==> src/rtl/arm_microsequencer_if.sv <==
// Bundles the control-word, status and handshake signals that flow between
// the microsequencer and the rest of the microprogrammed control unit.
interface arm_microsequencer_if;
  logic [2:0] ms_sel;
  logic [6:0] cr_addr;
  logic [6:0] enc_state;
  logic       cond_true;
  logic       moc;
  logic       irq;
  logic [6:0] cs_addr;
  logic [6:0] ret_addr;
  logic       irq_ack;
  logic       mem_fault;

  modport master (
    output ms_sel, cr_addr, enc_state, cond_true, moc, irq,
    input  cs_addr, ret_addr, irq_ack, mem_fault
  );

  modport slave (
    input  ms_sel, cr_addr, enc_state, cond_true, moc, irq,
    output cs_addr, ret_addr, irq_ack, mem_fault
  );
endinterface

==> src/rtl/arm_microsequencer.sv <==
// Next-address sequencer for the microprogrammed ARM control unit: picks the
// next control-store address from increment/jump/decode/branch/wait/call/fetch.
module arm_microsequencer #(
  parameter logic [6:0] RESET_ADDR  = 7'd0,
  parameter logic [6:0] FETCH_ADDR  = 7'd1,
  parameter logic [6:0] IRQ_ADDR    = 7'd120,
  parameter logic [6:0] FAULT_ADDR  = 7'd127,
  parameter int         MOC_TIMEOUT = 16
) (
  input  logic                 clk,
  input  logic                 reset,
  arm_microsequencer_if.slave  bus
);

  typedef enum logic [2:0] {
    ModeInc     = 3'd0,
    ModeJump    = 3'd1,
    ModeDecode  = 3'd2,
    ModeCbr     = 3'd3,
    ModeWaitMoc = 3'd4,
    ModeCall    = 3'd5,
    ModeRet     = 3'd6,
    ModeFetch   = 3'd7
  } msMode;

  localparam logic [7:0] WaitLast = 8'(MOC_TIMEOUT - 1);

  logic [6:0] csAddrReg, csAddrNext;
  logic [6:0] retAddrReg, retAddrNext;
  logic [7:0] waitCntReg, waitCntNext;
  logic       irqPendingReg, irqPendingNext;
  logic       irqAckReg, irqAckNext;
  logic       memFaultReg, memFaultNext;
  logic [6:0] csAddrInc;

  assign csAddrInc = csAddrReg + 7'd1;

  always_ff @(posedge clk) begin
    if (reset) begin
      csAddrReg     <= RESET_ADDR;
      retAddrReg    <= 7'd0;
      waitCntReg    <= 8'd0;
      irqPendingReg <= 1'b0;
      irqAckReg     <= 1'b0;
      memFaultReg   <= 1'b0;
    end else begin
      csAddrReg     <= csAddrNext;
      retAddrReg    <= retAddrNext;
      waitCntReg    <= waitCntNext;
      irqPendingReg <= irqPendingNext;
      irqAckReg     <= irqAckNext;
      memFaultReg   <= memFaultNext;
    end
  end

  always_comb begin
    csAddrNext     = csAddrReg;
    retAddrNext    = retAddrReg;
    waitCntNext    = 8'd0;
    irqPendingNext = irqPendingReg | bus.irq;
    irqAckNext     = 1'b0;
    memFaultNext   = memFaultReg;

    case (bus.ms_sel)
      ModeInc:    csAddrNext = csAddrInc;
      ModeJump:   csAddrNext = bus.cr_addr;
      ModeDecode: csAddrNext = bus.cond_true ? bus.enc_state : FETCH_ADDR;
      ModeCbr:    csAddrNext = bus.cond_true ? bus.cr_addr : csAddrInc;
      ModeWaitMoc: begin
        if (bus.moc) begin
          csAddrNext = csAddrInc;
        end else if (waitCntReg < WaitLast) begin
          waitCntNext = waitCntReg + 8'd1;
        end else begin
          csAddrNext   = FAULT_ADDR;
          memFaultNext = 1'b1;
        end
      end
      ModeCall: begin
        retAddrNext = csAddrInc;
        csAddrNext  = bus.cr_addr;
      end
      ModeRet:    csAddrNext = retAddrReg;
      ModeFetch: begin
        // A request arriving in the entry cycle is absorbed by this entry.
        if (irqPendingReg) begin
          csAddrNext     = IRQ_ADDR;
          irqAckNext     = 1'b1;
          irqPendingNext = 1'b0;
        end else begin
          csAddrNext = FETCH_ADDR;
        end
      end
      default: csAddrNext = csAddrReg;
    endcase
  end

  assign bus.cs_addr   = csAddrReg;
  assign bus.ret_addr  = retAddrReg;
  assign bus.irq_ack   = irqAckReg;
  assign bus.mem_fault = memFaultReg;

endmodule
==> src/flat_wrapper.sv <==
// flat-port wrapper written by rule: the top's interface ports become plain ports
module arm_microsequencer_flat 
#(
  parameter logic [6:0] RESET_ADDR  = 7'd0,
  parameter logic [6:0] FETCH_ADDR  = 7'd1,
  parameter logic [6:0] IRQ_ADDR    = 7'd120,
  parameter logic [6:0] FAULT_ADDR  = 7'd127,
  parameter int         MOC_TIMEOUT = 16
)
  (clk, reset, bus_ms_sel, bus_cr_addr, bus_enc_state, bus_cond_true, bus_moc, bus_irq, bus_cs_addr, bus_ret_addr, bus_irq_ack, bus_mem_fault);
  arm_microsequencer_if bus_i ();
  input  logic clk;
  input  logic reset;
  input wire logic [$bits(bus_i.ms_sel)-1:0] bus_ms_sel;
  input wire logic [$bits(bus_i.cr_addr)-1:0] bus_cr_addr;
  input wire logic [$bits(bus_i.enc_state)-1:0] bus_enc_state;
  input wire logic [$bits(bus_i.cond_true)-1:0] bus_cond_true;
  input wire logic [$bits(bus_i.moc)-1:0] bus_moc;
  input wire logic [$bits(bus_i.irq)-1:0] bus_irq;
  output wire logic [$bits(bus_i.cs_addr)-1:0] bus_cs_addr;
  output wire logic [$bits(bus_i.ret_addr)-1:0] bus_ret_addr;
  output wire logic [$bits(bus_i.irq_ack)-1:0] bus_irq_ack;
  output wire logic [$bits(bus_i.mem_fault)-1:0] bus_mem_fault;
  assign bus_i.ms_sel = bus_ms_sel;
  assign bus_i.cr_addr = bus_cr_addr;
  assign bus_i.enc_state = bus_enc_state;
  assign bus_i.cond_true = bus_cond_true;
  assign bus_i.moc = bus_moc;
  assign bus_i.irq = bus_irq;
  assign bus_cs_addr = bus_i.cs_addr;
  assign bus_ret_addr = bus_i.ret_addr;
  assign bus_irq_ack = bus_i.irq_ack;
  assign bus_mem_fault = bus_i.mem_fault;
  arm_microsequencer #(.RESET_ADDR(RESET_ADDR), .FETCH_ADDR(FETCH_ADDR), .IRQ_ADDR(IRQ_ADDR), .FAULT_ADDR(FAULT_ADDR), .MOC_TIMEOUT(MOC_TIMEOUT)) u_core (.clk(clk), .reset(reset), .bus(bus_i));
endmodule
==> config.mk <==
export PLATFORM = ihp-sg13g2
export DESIGN_NAME = arm_microsequencer_flat
export DESIGN_NICKNAME = d
export VERILOG_FILES = /design/src/rtl/arm_microsequencer_if.sv /design/src/rtl/arm_microsequencer.sv /design/src/flat_wrapper.sv
export SDC_FILE = /design/constraint.sdc
export NUM_CORES = 1
export LEC_CHECK = 0
export CAP_MARGIN = 20
export CORE_MARGIN = 18
export CORE_UTILIZATION = 40
export DETAILED_ROUTE_END_ITERATION = 16
export DONT_BUFFER_PORTS = 1
export PLACE_DENSITY = 0.52
export SLEW_MARGIN = 25
export SYNTH_ARGS = -nofsm -noshare
export SYNTH_HDL_FRONTEND = slang
export SYNTH_SLANG_ARGS = --single-unit
==> constraint.sdc <==
create_clock -name clk -period 1.1 [get_ports clk]
set_input_delay 0.11 -clock clk [delete_from_list [all_inputs] [get_ports clk]]
set_output_delay 0.11 -clock clk [all_outputs]
set_load 0.01 [all_outputs]
# After elaboration in Yosys (flattened, before gate mapping)
# Index checks and enable logic that the tools add are counted.
[word_totals]
in_bits = 22
register_bits = 25
mem_bits_rw = 0
latchBits = 0
out_inout_bits = 16
memories = 0
word_cells = 36
mem_bits_ro = 0
[classes]
n_bitwise = 5
eq_ne = 8
n_addsub = 2
shift = 0
div = 0
mul = 0
n_lt_le_gt_ge = 1
mux = 9
n_reduce_logical = 5
[ops]
columns = ["op", "n"]
rows = [
  ["case mux 7 bit (7 select lines)", 1],
  ["2-to-1 mux 7 bit", 5],
  ["== test 3 bit, second input constant", 4],
  ["adder 8 x 1 -> 8 bit, second input constant", 1],
  ["< comparator 8 x 4 -> 1 bit, second input constant", 1],
  ["adder 7 x 1 -> 7 bit, second input constant", 1],
  ["== test 3 x 2 -> 1 bit, second input constant", 2],
  ["NOT 1 bit", 4],
  ["OR reduction 2 bit", 2],
  ["OR reduction 4 bit", 1],
  ["== test 3 x 1 -> 1 bit, second input constant", 1],
  ["logical NOT 3 bit", 1],
  ["2-to-1 mux 1 bit", 3],
  ["inequality test 3 bit, second input constant", 1],
  ["AND reduction 3 bit", 1],
  ["OR 1 bit", 1],
]

# Logic depth before layout (Yosys ltp)
# Gate-level depths: netlist of run 1.
[logic_depth]
depth_word = 4
mapped_depth = 7

# Worst setup path after synthesis of run 1
# No wires, ideal clock.
[synth_timing]
path_kind = "reg-to-reg"
startpoint = "register u_core.csAddrReg[0], in the netlist u_core.bus.cs_addr[0]"
endpoint = "register u_core.retAddrReg[6], in the netlist u_core.bus.ret_addr[6]"
path_buffers = 1
setup_time_ns = 0.122
required_ns = 0.978
setup_slack_ns = 0.110
synth_period_minus_slack_ns = 0.990
arrival_time_ns = 0.868
stages_incl_launch_ff = 7
cell_sequence = "dfrbpq_1 > buf_8 > and4_2 > and3_1 > xor2_1 > o21ai_1 > nor2_1"
[synth_via]
elab_chain_cells = 1
[synth_lines]
columns = ["item", "line_no", "rtl"]
rows = [
  ["start, declared", "arm_microsequencer.sv:28", "logic [6:0] csAddrReg, csAddrNext;"],
  ["start signal, assigned", "arm_microsequencer.sv:47", "csAddrReg <= csAddrNext;"],
  ["adder 7 x 1 -> 7 bit", "arm_microsequencer.sv:36", "assign csAddrInc = csAddrReg + 7'd1;"],
  ["end signal, assigned", "arm_microsequencer.sv:48", "retAddrReg <= retAddrNext;"],
  ["end, declared", "arm_microsequencer.sv:29", "logic [6:0] retAddrReg, retAddrNext;"],
]
# Every way passes these cells.
# A chain may end at the register's enable or synchronous reset.

# Worst setup path after layout of run 1
[layout_timing]
startpoint = "register u_core.waitCntReg[0]"
endpoint = "register u_core.csAddrReg[3], in the netlist u_core.bus.cs_addr[3]"
[layout_via]
elab_chain_cells = 2
[layout_lines]
columns = ["item", "line_no", "rtl"]
rows = [
  ["start, declared", "arm_microsequencer.sv:30", "logic [7:0] waitCntReg, waitCntNext;"],
  ["start signal, assigned", "arm_microsequencer.sv:49", "waitCntReg <= waitCntNext;"],
  ["< comparator 8 x 4 -> 1 bit", "arm_microsequencer.sv:72", "end else if (waitCntReg < WaitLast) begin"],
  ["inequality test 3 bit (no line)", "n/a", ""],
]
# Every way passes these cells.

==> reports/qor.tcl, run 1 <==
set qor(run_status) {finished, final reports clean}
set qor(layout.filler_cells) 416
set qor(yosysMostFrequentCell) {sg13g2_nor2_1}
set qor(synth.cell_area_um2) 2590
set qor(worst_skew_pair.late_latency_ps) 190
set qor(vias) 1234
set qor(metal3RoutedLength_mm) 1.92
set qor(buffer_ports.inserted) 0
set qor(cts_made_buffers) 5
set qor(per_cell_via_count_in_the_routed_design) 5.77
set qor(cpPeakStageDelay_ps) 230
set qor(min_period_over_period_pct) 90.1
set qor(boundaryPins) 38
set qor(post_synth.cell_area_avg_um2) 15.0
set qor(remaining_number_of_nets_flagged_by_the_antenna_check_after_routing) 0
set qor(hold-worst-slack_ps) 57.1
set qor(cp_num_buf_inv) 1
set qor(dominantRegCellSynth) {sg13g2_dfrbpq_1}
set qor(max-cap-violations) 0
set qor(layoutNonFillerInstCount) 214
set qor(clockRootBuffer) {sg13g2_buf_4}
set qor(endpoint_of_the_lowest_slack_register_to_register_path) {u_core.bus.cs_addr[3]}
set qor(wire_length_of_the_first_global_routing_pass_mm) 7.77
set qor(synth-warning-count) 1
set qor(grt_util_all_layers_pct) 5.29
set qor(gp_routability_congestion) 0.466
set qor(htreeDepth) 2
set qor(hpwlAfterDp_mm) 4.08
set qor(synth-seq-cells) 25
set qor(metal4RoutedLength_um) 191
set qor(crit_path_start) {u_core.waitCntReg[0]}
set qor(max_clock_freq_mhz) 1010
set qor(synth_area_leader_cell) {sg13g2_dfrbpq_1}
set qor(power.ir.vdd_worst_uv) 3910
set qor(start_kind) {flip-flop}
set qor(synth_commonest_cells) {26 x sg13g2_nor2_1, 25 x sg13g2_dfrbpq_1, 22 x sg13g2_o21ai_1}
set qor(worstMarginPinSlew_ps) 273
set qor(post_synth_num_cell_types) 29
set qor(wirelength_metal2_mm) 3.00
set qor(post-route-min-period_ps) 991
set qor(cts-root-to-sink-buffers) 2
set qor(ys_top_cells_by_area) {sg13g2_dfrbpq_1 47%, sg13g2_o21ai_1 7.7%, sg13g2_nor2_1 7.3%}
set qor(final_layout_size_suffix_gt1_share_pct) 7.01
set qor(timing.reg2reg.worst_path_depth) 6
set qor(endpoint_kind) {flip-flop}
set qor(initialDrtViolationCount) 67
set qor(cpMaxStageDelayCell) {sg13g2_dfrbpq_1}
set qor(antenna_cells_inserted) 0
set qor(hold_path_class) {input pin to flip-flop}
set qor(tap-cell-count) 0
set qor(multiInputGateArea_um2) 1230
set qor(fanout_violations) 0
set qor(worst-r2r-setup-slack_ps) 110
set qor(timing_max_transition_violations_final) 0
set qor(endpoint) {u_core.bus.cs_addr[3]}
set qor(timing.clock.skew_ps) 5.81
set qor(num-nets-final) 235
set qor(core_region_area_um2) 6360
set qor(min-delay-start) {bus_irq}
set qor(grt_overflow) 0
set qor(die-area_um2) 13600
set qor(power_density_over_the_cells_nw_per_um2) 623
set qor(numClockSinks) 25
set qor(remaining_drc_errors) 0
set qor(cpLargestDelayFamily) {compound AO/OA/AOI/OAI gates}
set qor(placement_rows) 21
set qor(wirelength_mm) 5.11
set qor(cp_num_cells) 6
set qor(slew_headroom_pct) 89.1
set qor(total_leakage_power_nw) 219
set qor(cp_data_required_time_ps) 1170
set qor(timing_hold_violations_final) 0
set qor(timing.setup.tns_ps) 0
set qor(cell_chain_of_the_critical_path) {nand3_1 -> o21ai_1 -> or2_2 -> buf_2 -> o21ai_1 -> a21oi_1}
set qor(grt_max_degree) 17
set qor(detail_route.first_pass.iterations) 4
set qor(critical_path_arrival_ps) 1060
set qor(yosys.area.top_type_share_pct) 47.3
set qor(first_global_vias) 1171
set qor(timing_worst_setup_path_type) {flip-flop to flip-flop}
set qor(cp_max_fanout) 5
set qor(placed_cells_incl_taps) 200
set qor(design_power_total_w) 0.00182
set qor(r2r_start) {u_core.waitCntReg[0]}
set qor(clock_tree_from_tritoncts) {done}
set qor(grt_antenna_before_repair) 0
set qor(rsz_0062_raised_after_global_routing) {false}
set qor(start_util_pct) 40.7
set qor(crit_path_frequent_cell) {sg13g2_o21ai_1}
set qor(post_synth_inst_count) 172
set qor(flow.area_growth_from_synthesis_pct) 12.8
set qor(die_h_um) 116
set qor(worst_setup_hold_path_clk_slew_ps) 50
set qor(wl_per_cell_um) 23.9
set qor(horizontal_die_dimension_um) 116
set qor(setup_viol) 0
set qor(ff_latch_area_um2) 1220
set qor(proportion_of_synthesized_chip_area_in_sequential_cells_pct) 47.3
set qor(fin_util_pct) 45.9
-- final cells by class --
cell class | count | share of cell area (%)
tie cells | 29 | 7.21
flip-flops and latches | 25 | 42.0
repair buffers | 15 | 4.54
clock inverters | 3 | 0.559
inverters | 6 | 1.18
multi-input cells | 131 | 42.1
clock buffers | 5 | 2.49
-- stage by stage --
step | setup WS, ps | cell area [µm²]
after floorplan | 110 | 2780
after detailed placement | 32.8 | 2770
after global routing | 10.5 | 2920
after global placement | 72.8 | 2770
after CTS | 14.9 | 2880
final | 109 | 2920
-- worst min-delay path by stage --
stage / endpoint / slack (ps) / cells after the start
6_report: u_core.irqPendingReg / 60 / 2
5_1_grt: u_core.bus.cs_addr[0] / 40 / 2
4_1_cts: u_core.bus.cs_addr[0] / 50 / 2
3_5_place_dp: u_core.bus.ret_addr[5] / 170 / 1
3_3_place_gp: u_core.bus.ret_addr[5] / 170 / 1
2_1_floorplan: u_core.bus.irq_ack / 230 / 2
-- cells in the final DEF (no fill, tap or decap), types with 2 or more instances in the layout --
cell             synthesis  routed
sg13g2_tiehi             1      25
sg13g2_nor4_1            3       3
sg13g2_and3_1            2       2
sg13g2_buf_1             3       9
sg13g2_buf_2             3       4
sg13g2_a21oi_1          20      20
sg13g2_xor2_1            4       4
sg13g2_nor2b_1           3       3
sg13g2_nor2_1           26      26
sg13g2_tielo             1       4
sg13g2_o21ai_1          22      22
sg13g2_xnor2_1           4       4
sg13g2_nand3b_1          2       2
sg13g2_dfrbpq_1         25      25
sg13g2_nand3_1           4       4
sg13g2_a21o_1            2       2
sg13g2_inv_1             5       8
sg13g2_nor3_1           10      10
sg13g2_a22oi_1           7       7
sg13g2_buf_4             1       6
sg13g2_nand2_1           7       7
sg13g2_nand2b_1          4       4
sg13g2_and2_1            6       6
-- layer usage --
layer,track usage [%],part of all wire (%),up-vias
Metal2,14.8,59,546
Metal4,0.105,3.7,0
Metal5,0,0,-
Metal1,-,-,666
Metal3,7.28,38,22
-- repair_timing --
| action | in CTS | in global routing |
|---|---|---|
| setup endpoints to repair | 0 | 8 |
| gates resized for setup | 0 | 3 |
| hold endpoints to repair | 10 | 0 |
| setup buffers | 0 | 4 |
| hold buffers | 1 | 0 |
-- where the power goes --
group / internal (W) / switching [W]
combinational: 0.0000602 / 0.0000911
sequential: 0.00126 / 0.0000216
clock: 0.000176 / 0.000204
total: 0.00150 / 0.000317
-- registers in the layout, summed over array words and instances (netlist names) --
name	count
u_core.bus.mem_fault	1
u_core.irqPendingReg	1
u_core.bus.cs_addr	7
u_core.waitCntReg	8
u_core.bus.irq_ack	1
u_core.bus.ret_addr	7
-- cell families (layout without fill, tap and decap cells) --
logic type	after synthesis	in the layout	share of synthesized area (%)
XOR/XNOR	8	8	4.49
AND/OR/NAND/NOR	72	72	24.3
AO/OA/AOI/OAI	51	51	18.6
flip-flops	25	25	47.3
buffers and inverters	14	29	4.70
other	2	29	0.561
(Power assumes the default switching activity.)
==> run 2, diff against run 1 <==
ABC_AREA = 1   (was not set)
==> run 2 against run 1 <==
Compared with the run above: first-iteration DRC count shrank 34%; via count shrank 8.0%; worst hold slack got worse by 27 ps; clock power is 2% lower; utilization rose by 1.8 points; critical endpoint is now u_core.bus.cs_addr[6]; maximum frequency is 1.6% higher; largest power group unchanged; sequential share of layout area up 1.8 points.
==> reports/qor.tcl, run 2 <==
set qor(clock_tree_from_tritoncts) {done}
set qor(synth_commonest_cells) {25 x sg13g2_dfrbpq_1, 23 x sg13g2_nor2_1, 22 x sg13g2_nand2_1}
set qor(detail_route.first_pass.iterations) 4
set qor(core_region_area_um2) 5880
set qor(cpPeakStageDelay_ps) 230
set qor(proportion_of_synthesized_chip_area_in_sequential_cells_pct) 50.1
set qor(dominantRegCellSynth) {sg13g2_dfrbpq_1}
set qor(power.ir.vdd_worst_uv) 7550
set qor(start_util_pct) 41.6
set qor(numClockSinks) 25
set qor(remaining_drc_errors) 0
set qor(ys_top_cells_by_area) {sg13g2_dfrbpq_1 50%, sg13g2_o21ai_1 7.4%, sg13g2_a21oi_1 7.0%}
set qor(timing.setup.tns_ps) 0
set qor(place_worst_setup_slack_ps) 93.7
set qor(rsz_0062_raised_after_global_routing) {false}
set qor(wl_per_cell_um) 23.3
set qor(yosys.area.top_type_share_pct) 50.1
set qor(cts_made_buffers) 5
set qor(synth-warning-count) 1
set qor(grt_antenna_before_repair) 0
set qor(max-cap-violations) 0
set qor(grt_overflow) 0
set qor(post_synth_num_cell_types) 23
set qor(flow.area_growth_from_synthesis_pct) 14.5
set qor(placed_cells_incl_taps) 204
set qor(layout_common_cells) {25 x sg13g2_dfrbpq_1, 25 x sg13g2_tiehi, 23 x sg13g2_nor2_1}
set qor(wire_length_of_the_first_global_routing_pass_mm) 7.59
set qor(placed_area_um2) 2700
set qor(timing_max_transition_violations_final) 0
set qor(synth_area_leader_cell) {sg13g2_dfrbpq_1}
set qor(layoutNonFillerInstCount) 213
set qor(placement_rows) 20
set qor(power_density_over_the_cells_nw_per_um2) 646
set qor(die-area_um2) 13000
set qor(post_synth_inst_count) 170
set qor(slew_headroom_pct) 85.4
set qor(die_h_um) 114
set qor(initialDrtViolationCount) 44
set qor(clockRootBuffer) {sg13g2_buf_4}
set qor(grt_util_all_layers_pct) 5.61
set qor(gp_routability_congestion) 0.511
set qor(min_period_over_period_pct) 88.7
set qor(layout.filler_cells) 380
set qor(hpwlAfterDp_mm) 4.11
set qor(fanout_violations) 0
set qor(worstMarginPinSlew_ps) 366
set qor(hold_path_class) {input pin to flip-flop}
set qor(timing_worst_setup_path_type) {flip-flop to flip-flop}
set qor(max_clock_freq_mhz) 1030
set qor(crit_path_frequent_cell) {sg13g2_nand3_1}
set qor(num-nets-final) 234
set qor(setup_ws_ps) 125
set qor(remaining_number_of_nets_flagged_by_the_antenna_check_after_routing) 0
set qor(cts-root-to-sink-buffers) 2
set qor(boundaryPins) 38
set qor(largest_register_ffs) 8
set qor(synth.cell_area_um2) 2450
set qor(final_layout_size_suffix_gt1_share_pct) 7.98
set qor(vias) 1135
set qor(total_leakage_power_nw) 197
set qor(worst_skew_pair.late_latency_ps) 190
set qor(timing.clock.skew_ps) 5.91
set qor(setup_viol) 0
set qor(cts_setup_buffers) 0
set qor(timing_hold_violations_final) 0
set qor(cell_chain_of_the_critical_path) {inv_1 -> nor3_2 -> nand3_1 -> nand2b_1 -> nand3_1 -> a21oi_1}
set qor(tap-cell-count) 0
set qor(yosysMostFrequentCell) {sg13g2_dfrbpq_1}
set qor(first_global_vias) 1087
set qor(post-route-min-period_ps) 975
set qor(cp_max_fanout) 5
set qor(antenna_cells_inserted) 0
set qor(grt_max_degree) 9
set qor(synth-seq-cells) 25
set qor(htreeDepth) 2
set qor(start_kind) {flip-flop}
set qor(critical_path_arrival_ps) 1050
set qor(top_register) {u_core.waitCntReg}
set qor(worst_setup_hold_path_clk_slew_ps) 50
set qor(horizontal_die_dimension_um) 114
set qor(wirelength_mm) 4.97
set qor(endpoint_kind) {flip-flop}
set qor(cp_data_required_time_ps) 1170
set qor(layout.cell_area.non_filler_um2) 2800
set qor(buffer_ports.inserted) 0
set qor(cpMaxStageDelayCell) {sg13g2_dfrbpq_1}
set qor(run_status) {finished, final reports clean}
set qor(post_synth.cell_area_avg_um2) 14.4
set qor(per_cell_via_count_in_the_routed_design) 5.33
==> run 2: cell types whose count changed in the layout (fill, tap and decap cells not counted), moves of 5 or more <==
cell,delta
sg13g2_a22oi_1,-7
sg13g2_and2_1,-5
sg13g2_inv_1,+11
sg13g2_nand2_1,+15
sg13g2_nand3_1,+7
sg13g2_nor3_1,-5
==> run 2: timing repair <==
action / in CTS / in global routing
endpoints found under the hold margin: 1 / 0
resized for setup: 0 / 0
hold buffers: 1 / 0
==> run 2: routing by layer <==
| metal | wire (µm) | vias to the layer above | GRT usage (%) |
|---|---|---|---|
| Metal1 | - | 632 | - |
| Metal2 | 2600 | 481 | 14.1 |
| Metal3 | 2270 | 22 | 8.93 |
| Metal4 | 97 | 0 | 0 |
| Metal5 | 0 | - | 0 |
==> run 2: worst max-delay path, delay by kind of cell (launching register included) <==
family	cells	cell delay, ps
buffers and inverters	1	70
DFF	1	230
and+or+nand+nor	4	500
AOI/OAI and AO/OA	1	70
==> run 2: area by class of cell <==
type	instances	area (µm²)	share of cell area [%]
Sequential cell	25	1220	43.7
Multi-Input combinational cell	121	1060	37.8
Tie cell	29	210	7.51
Inverter	20	134	4.79
Timing Repair Buffer	10	85.3	3.04
Clock buffer	5	72.6	2.59
Clock inverter	3	16.3	0.583
==> run 2: logic make-up after synthesis <==
kind of cell           after synthesis  share of synthesized area, %
AND/OR/NAND/NOR                     79                          27.0
AO/OA/AOI/OAI                       39                          14.5
flip-flops                          25                          50.1
buffers and inverters               22                          6.08
XOR/XNOR                             3                          1.78
other                                2                         0.593
==> run 2: power breakdown <==
part | switching, W | internal (W)
Combinational | 0.0000906 | 0.0000459
Clock | 0.000197 | 0.000176
Sequential | 0.0000287 | 0.00127
Total | 0.000316 | 0.00149
==> run 2: final timing paths <==
kind | slack [ps] | start | cells past startpoint | endpoint
max | 120 | u_core.bus.cs_addr[3] | 6 | u_core.bus.cs_addr[6]
min | 30 | bus_cr_addr[1] | 2 | u_core.bus.cs_addr[1]
max reg2reg | 120 | u_core.bus.cs_addr[3] | 6 | u_core.bus.cs_addr[6]
min reg2reg | 280 | u_core.waitCntReg[0] | 1 | u_core.waitCntReg[0]
==> run 2: metrics by stage <==
stage / utilization (%) / power, W / hold WS (ps)
floorplan: - / 0.00141 / 163
global route: 47.7 / 0.00189 / 21.8
CTS: 47.7 / 0.00183 / 27.1
detailed placement: 45.9 / 0.00145 / 168
finish: 47.7 / 0.00181 / 29.9
global placement: 45.9 / 0.00145 / 165
==> run 3, diff against run 2 <==
CORE_UTILIZATION = 55   (was 40)
PLACE_DENSITY = 0.69   (was 0.52)
==> run 3 against run 2 <==
Compared with the run above: largest cell class unchanged; sequential power about the same; total power decreased by 4.7%; die area is 19% lower; worst hold slack improved by 28 ps; cell count is 1.4% higher; clock skew increased by 5.0 ps; clock power is 21% lower.
==> reports/qor.tcl, run 3 (same netlist as run 2, synthesis figures left out) <==
set qor(wl_per_cell_um) 22.1
set qor(power_density_over_the_cells_nw_per_um2) 611
set qor(power.ir.vdd_worst_uv) 5980
set qor(max-cap-violations) 0
set qor(numClockSinks) 25
set qor(wirelength_mm) 4.77
set qor(timing_max_transition_violations_final) 0
set qor(flow.area_growth_from_synthesis_pct) 15.5
set qor(cell_chain_of_the_critical_path) {nand2_2 -> nor3_2 -> nand3_1 -> nand2b_1 -> nand3_1 -> a21oi_1}
set qor(clock_tree_from_tritoncts) {done}
set qor(hpwlAfterDp_mm) 3.82
set qor(worst_skew_pair.late_latency_ps) 210
set qor(critical_path_arrival_ps) 1080
set qor(hold-worst-slack_ps) 58.0
set qor(timing_hold_violations_final) 0
set qor(start_kind) {flip-flop}
set qor(timing.setup.tns_ps) 0
set qor(setup_viol) 0
set qor(per_cell_via_count_in_the_routed_design) 5.44
set qor(buffer_ports.inserted) 0
set qor(vias) 1176
set qor(start_util_pct) 57.5
set qor(hold_path_class) {input pin to flip-flop}
set qor(timing_worst_setup_path_type) {flip-flop to flip-flop}
set qor(cp_max_fanout) 5
set qor(grt_antenna_before_repair) 0
set qor(run_status) {finished, final reports clean}
set qor(worst-r2r-setup-slack_ps) 100
set qor(p_int_w) 0.00141
set qor(layout_common_cells) {25 x sg13g2_dfrbpq_1, 25 x sg13g2_tiehi, 23 x sg13g2_nor2_1}
set qor(grt_util_all_layers_pct) 6.81
set qor(htreeDepth) 2
set qor(metal4RoutedLength_um) 99
set qor(core_region_area_um2) 4260
set qor(final_layout_size_suffix_gt1_share_pct) 8.33
set qor(comb_power_share_pct) 8.1
set qor(cts-root-to-sink-buffers) 2
set qor(gp_routability_congestion) 0.560
set qor(r2r_start) {u_core.bus.cs_addr[1]}
set qor(remaining_number_of_nets_flagged_by_the_antenna_check_after_routing) 0
set qor(multiInputGateArea_um2) 1070
set qor(endpoint_kind) {flip-flop}
set qor(tap-cell-count) 0
set qor(clockRootBuffer) {sg13g2_buf_2}
set qor(worst_setup_hold_path_clk_slew_ps) 80
set qor(slew_headroom_pct) 88.5
set qor(cpMaxStageDelayCell) {sg13g2_dfrbpq_1}
set qor(total_leakage_power_nw) 99.7
set qor(metal3RoutedLength_mm) 2.18
set qor(layout.filler_cells) 223
set qor(crit_path_start) {u_core.bus.cs_addr[1]}
set qor(post-route-min-period_ps) 1000
set qor(antenna_cells_inserted) 0
set qor(timing.clock.skew_ps) 10.9
set qor(horizontal_die_dimension_um) 103
set qor(switching_share_pct) 18.2
set qor(die-area_um2) 10500
set qor(min-delay-start) {bus_irq}
set qor(num-nets-final) 237
set qor(wirelength_metal2_mm) 2.49
set qor(clockPowerShare_pct) 17.1
set qor(switchingPower_w) 0.000313
set qor(cp_data_required_time_ps) 1180
set qor(detail_route.first_pass.iterations) 4
set qor(placement_rows) 17
set qor(crit_path_frequent_cell) {sg13g2_nand3_1}
set qor(grt_max_degree) 9
set qor(first_global_vias) 1180
set qor(min_period_over_period_pct) 91.2
set qor(wire_length_of_the_first_global_routing_pass_mm) 7.62
set qor(remaining_drc_errors) 0
set qor(top_register) {u_core.waitCntReg}
set qor(worstMarginPinSlew_ps) 287
set qor(cts_made_buffers) 5
set qor(ff_latch_area_um2) 1220
set qor(max_clock_freq_mhz) 996
set qor(seq_power_share_pct) 74.8
set qor(cpPeakStageDelay_ps) 210
set qor(die_h_um) 103
set qor(fanout_violations) 0
set qor(grt_overflow) 0
set qor(boundaryPins) 38
set qor(rsz_0062_raised_after_global_routing) {false}
set qor(largest_register_ffs) 8
set qor(initialDrtViolationCount) 34
==> run 3: per-layer routing <==
| metal | part of all wire, % | global-route usage, % | vias up |
|---|---|---|---|
| Metal1 | - | - | 637 |
| Metal2 | 52 | 17.6 | 516 |
| Metal3 | 46 | 10.6 | 23 |
| Metal4 | 2.1 | 0 | 0 |
| Metal5 | 0 | 0 | - |
==> run 3: path summary, 6_finish.rpt <==
check,end,cells past startpoint
hold reg to reg,u_core.waitCntReg[0],1
hold / removal,u_core.irqPendingReg,2
setup / recovery,u_core.bus.cs_addr[6],6
setup reg to reg,u_core.bus.cs_addr[6],6
==> run 3: final cells by class <==
class	count	share of cell area, %
multi-input combinational	121	37.9
inverter	20	4.75
sequential	25	43.4
tie	29	7.45
clock buffer	5	1.61
clock inverter	3	0.578
timing repair buffer	13	4.37
==> run 3: power by group through the flow <==
stage	Combinational (W)	Sequential (W)	Clock [W]
after global placement	0.000128	0.00132	0
final	0.000140	0.00129	0.000294
after global routing	0.000162	0.00129	0.000343
after CTS	0.000133	0.00129	0.000305
after detailed placement	0.000130	0.00132	0
after floorplan	0.0000945	0.00131	0
==> run 3: repair_timing <==
item / in CTS / in global routing
hold buffers: 1 / 2
setup endpoints to repair: 0 / 3
resized for setup: 0 / 2
setup buffers: 0 / 2
endpoints found under the hold margin: 1 / 2
==> run 3: through the flow <==
stage	area (µm²)	utilization (%)	std cells	total power (W)	setup WS [ps]
finish	2830	66.4	216	0.00172	96.3
floorplan	2640	-	197	0.00141	214
detailed placement	2690	63.1	203	0.00145	127
global placement	2690	63.1	203	0.00144	159
global route	2830	66.4	216	0.00179	10.9
CTS	2770	65.0	212	0.00173	100
==> run 3: worst max-delay path, delay by kind of cell (launching register included) <==
family           cells  cell delay, ps
flip-flops           1             210
AND/OR/NAND/NOR      5             590
AO/OA/AOI/OAI        1              90
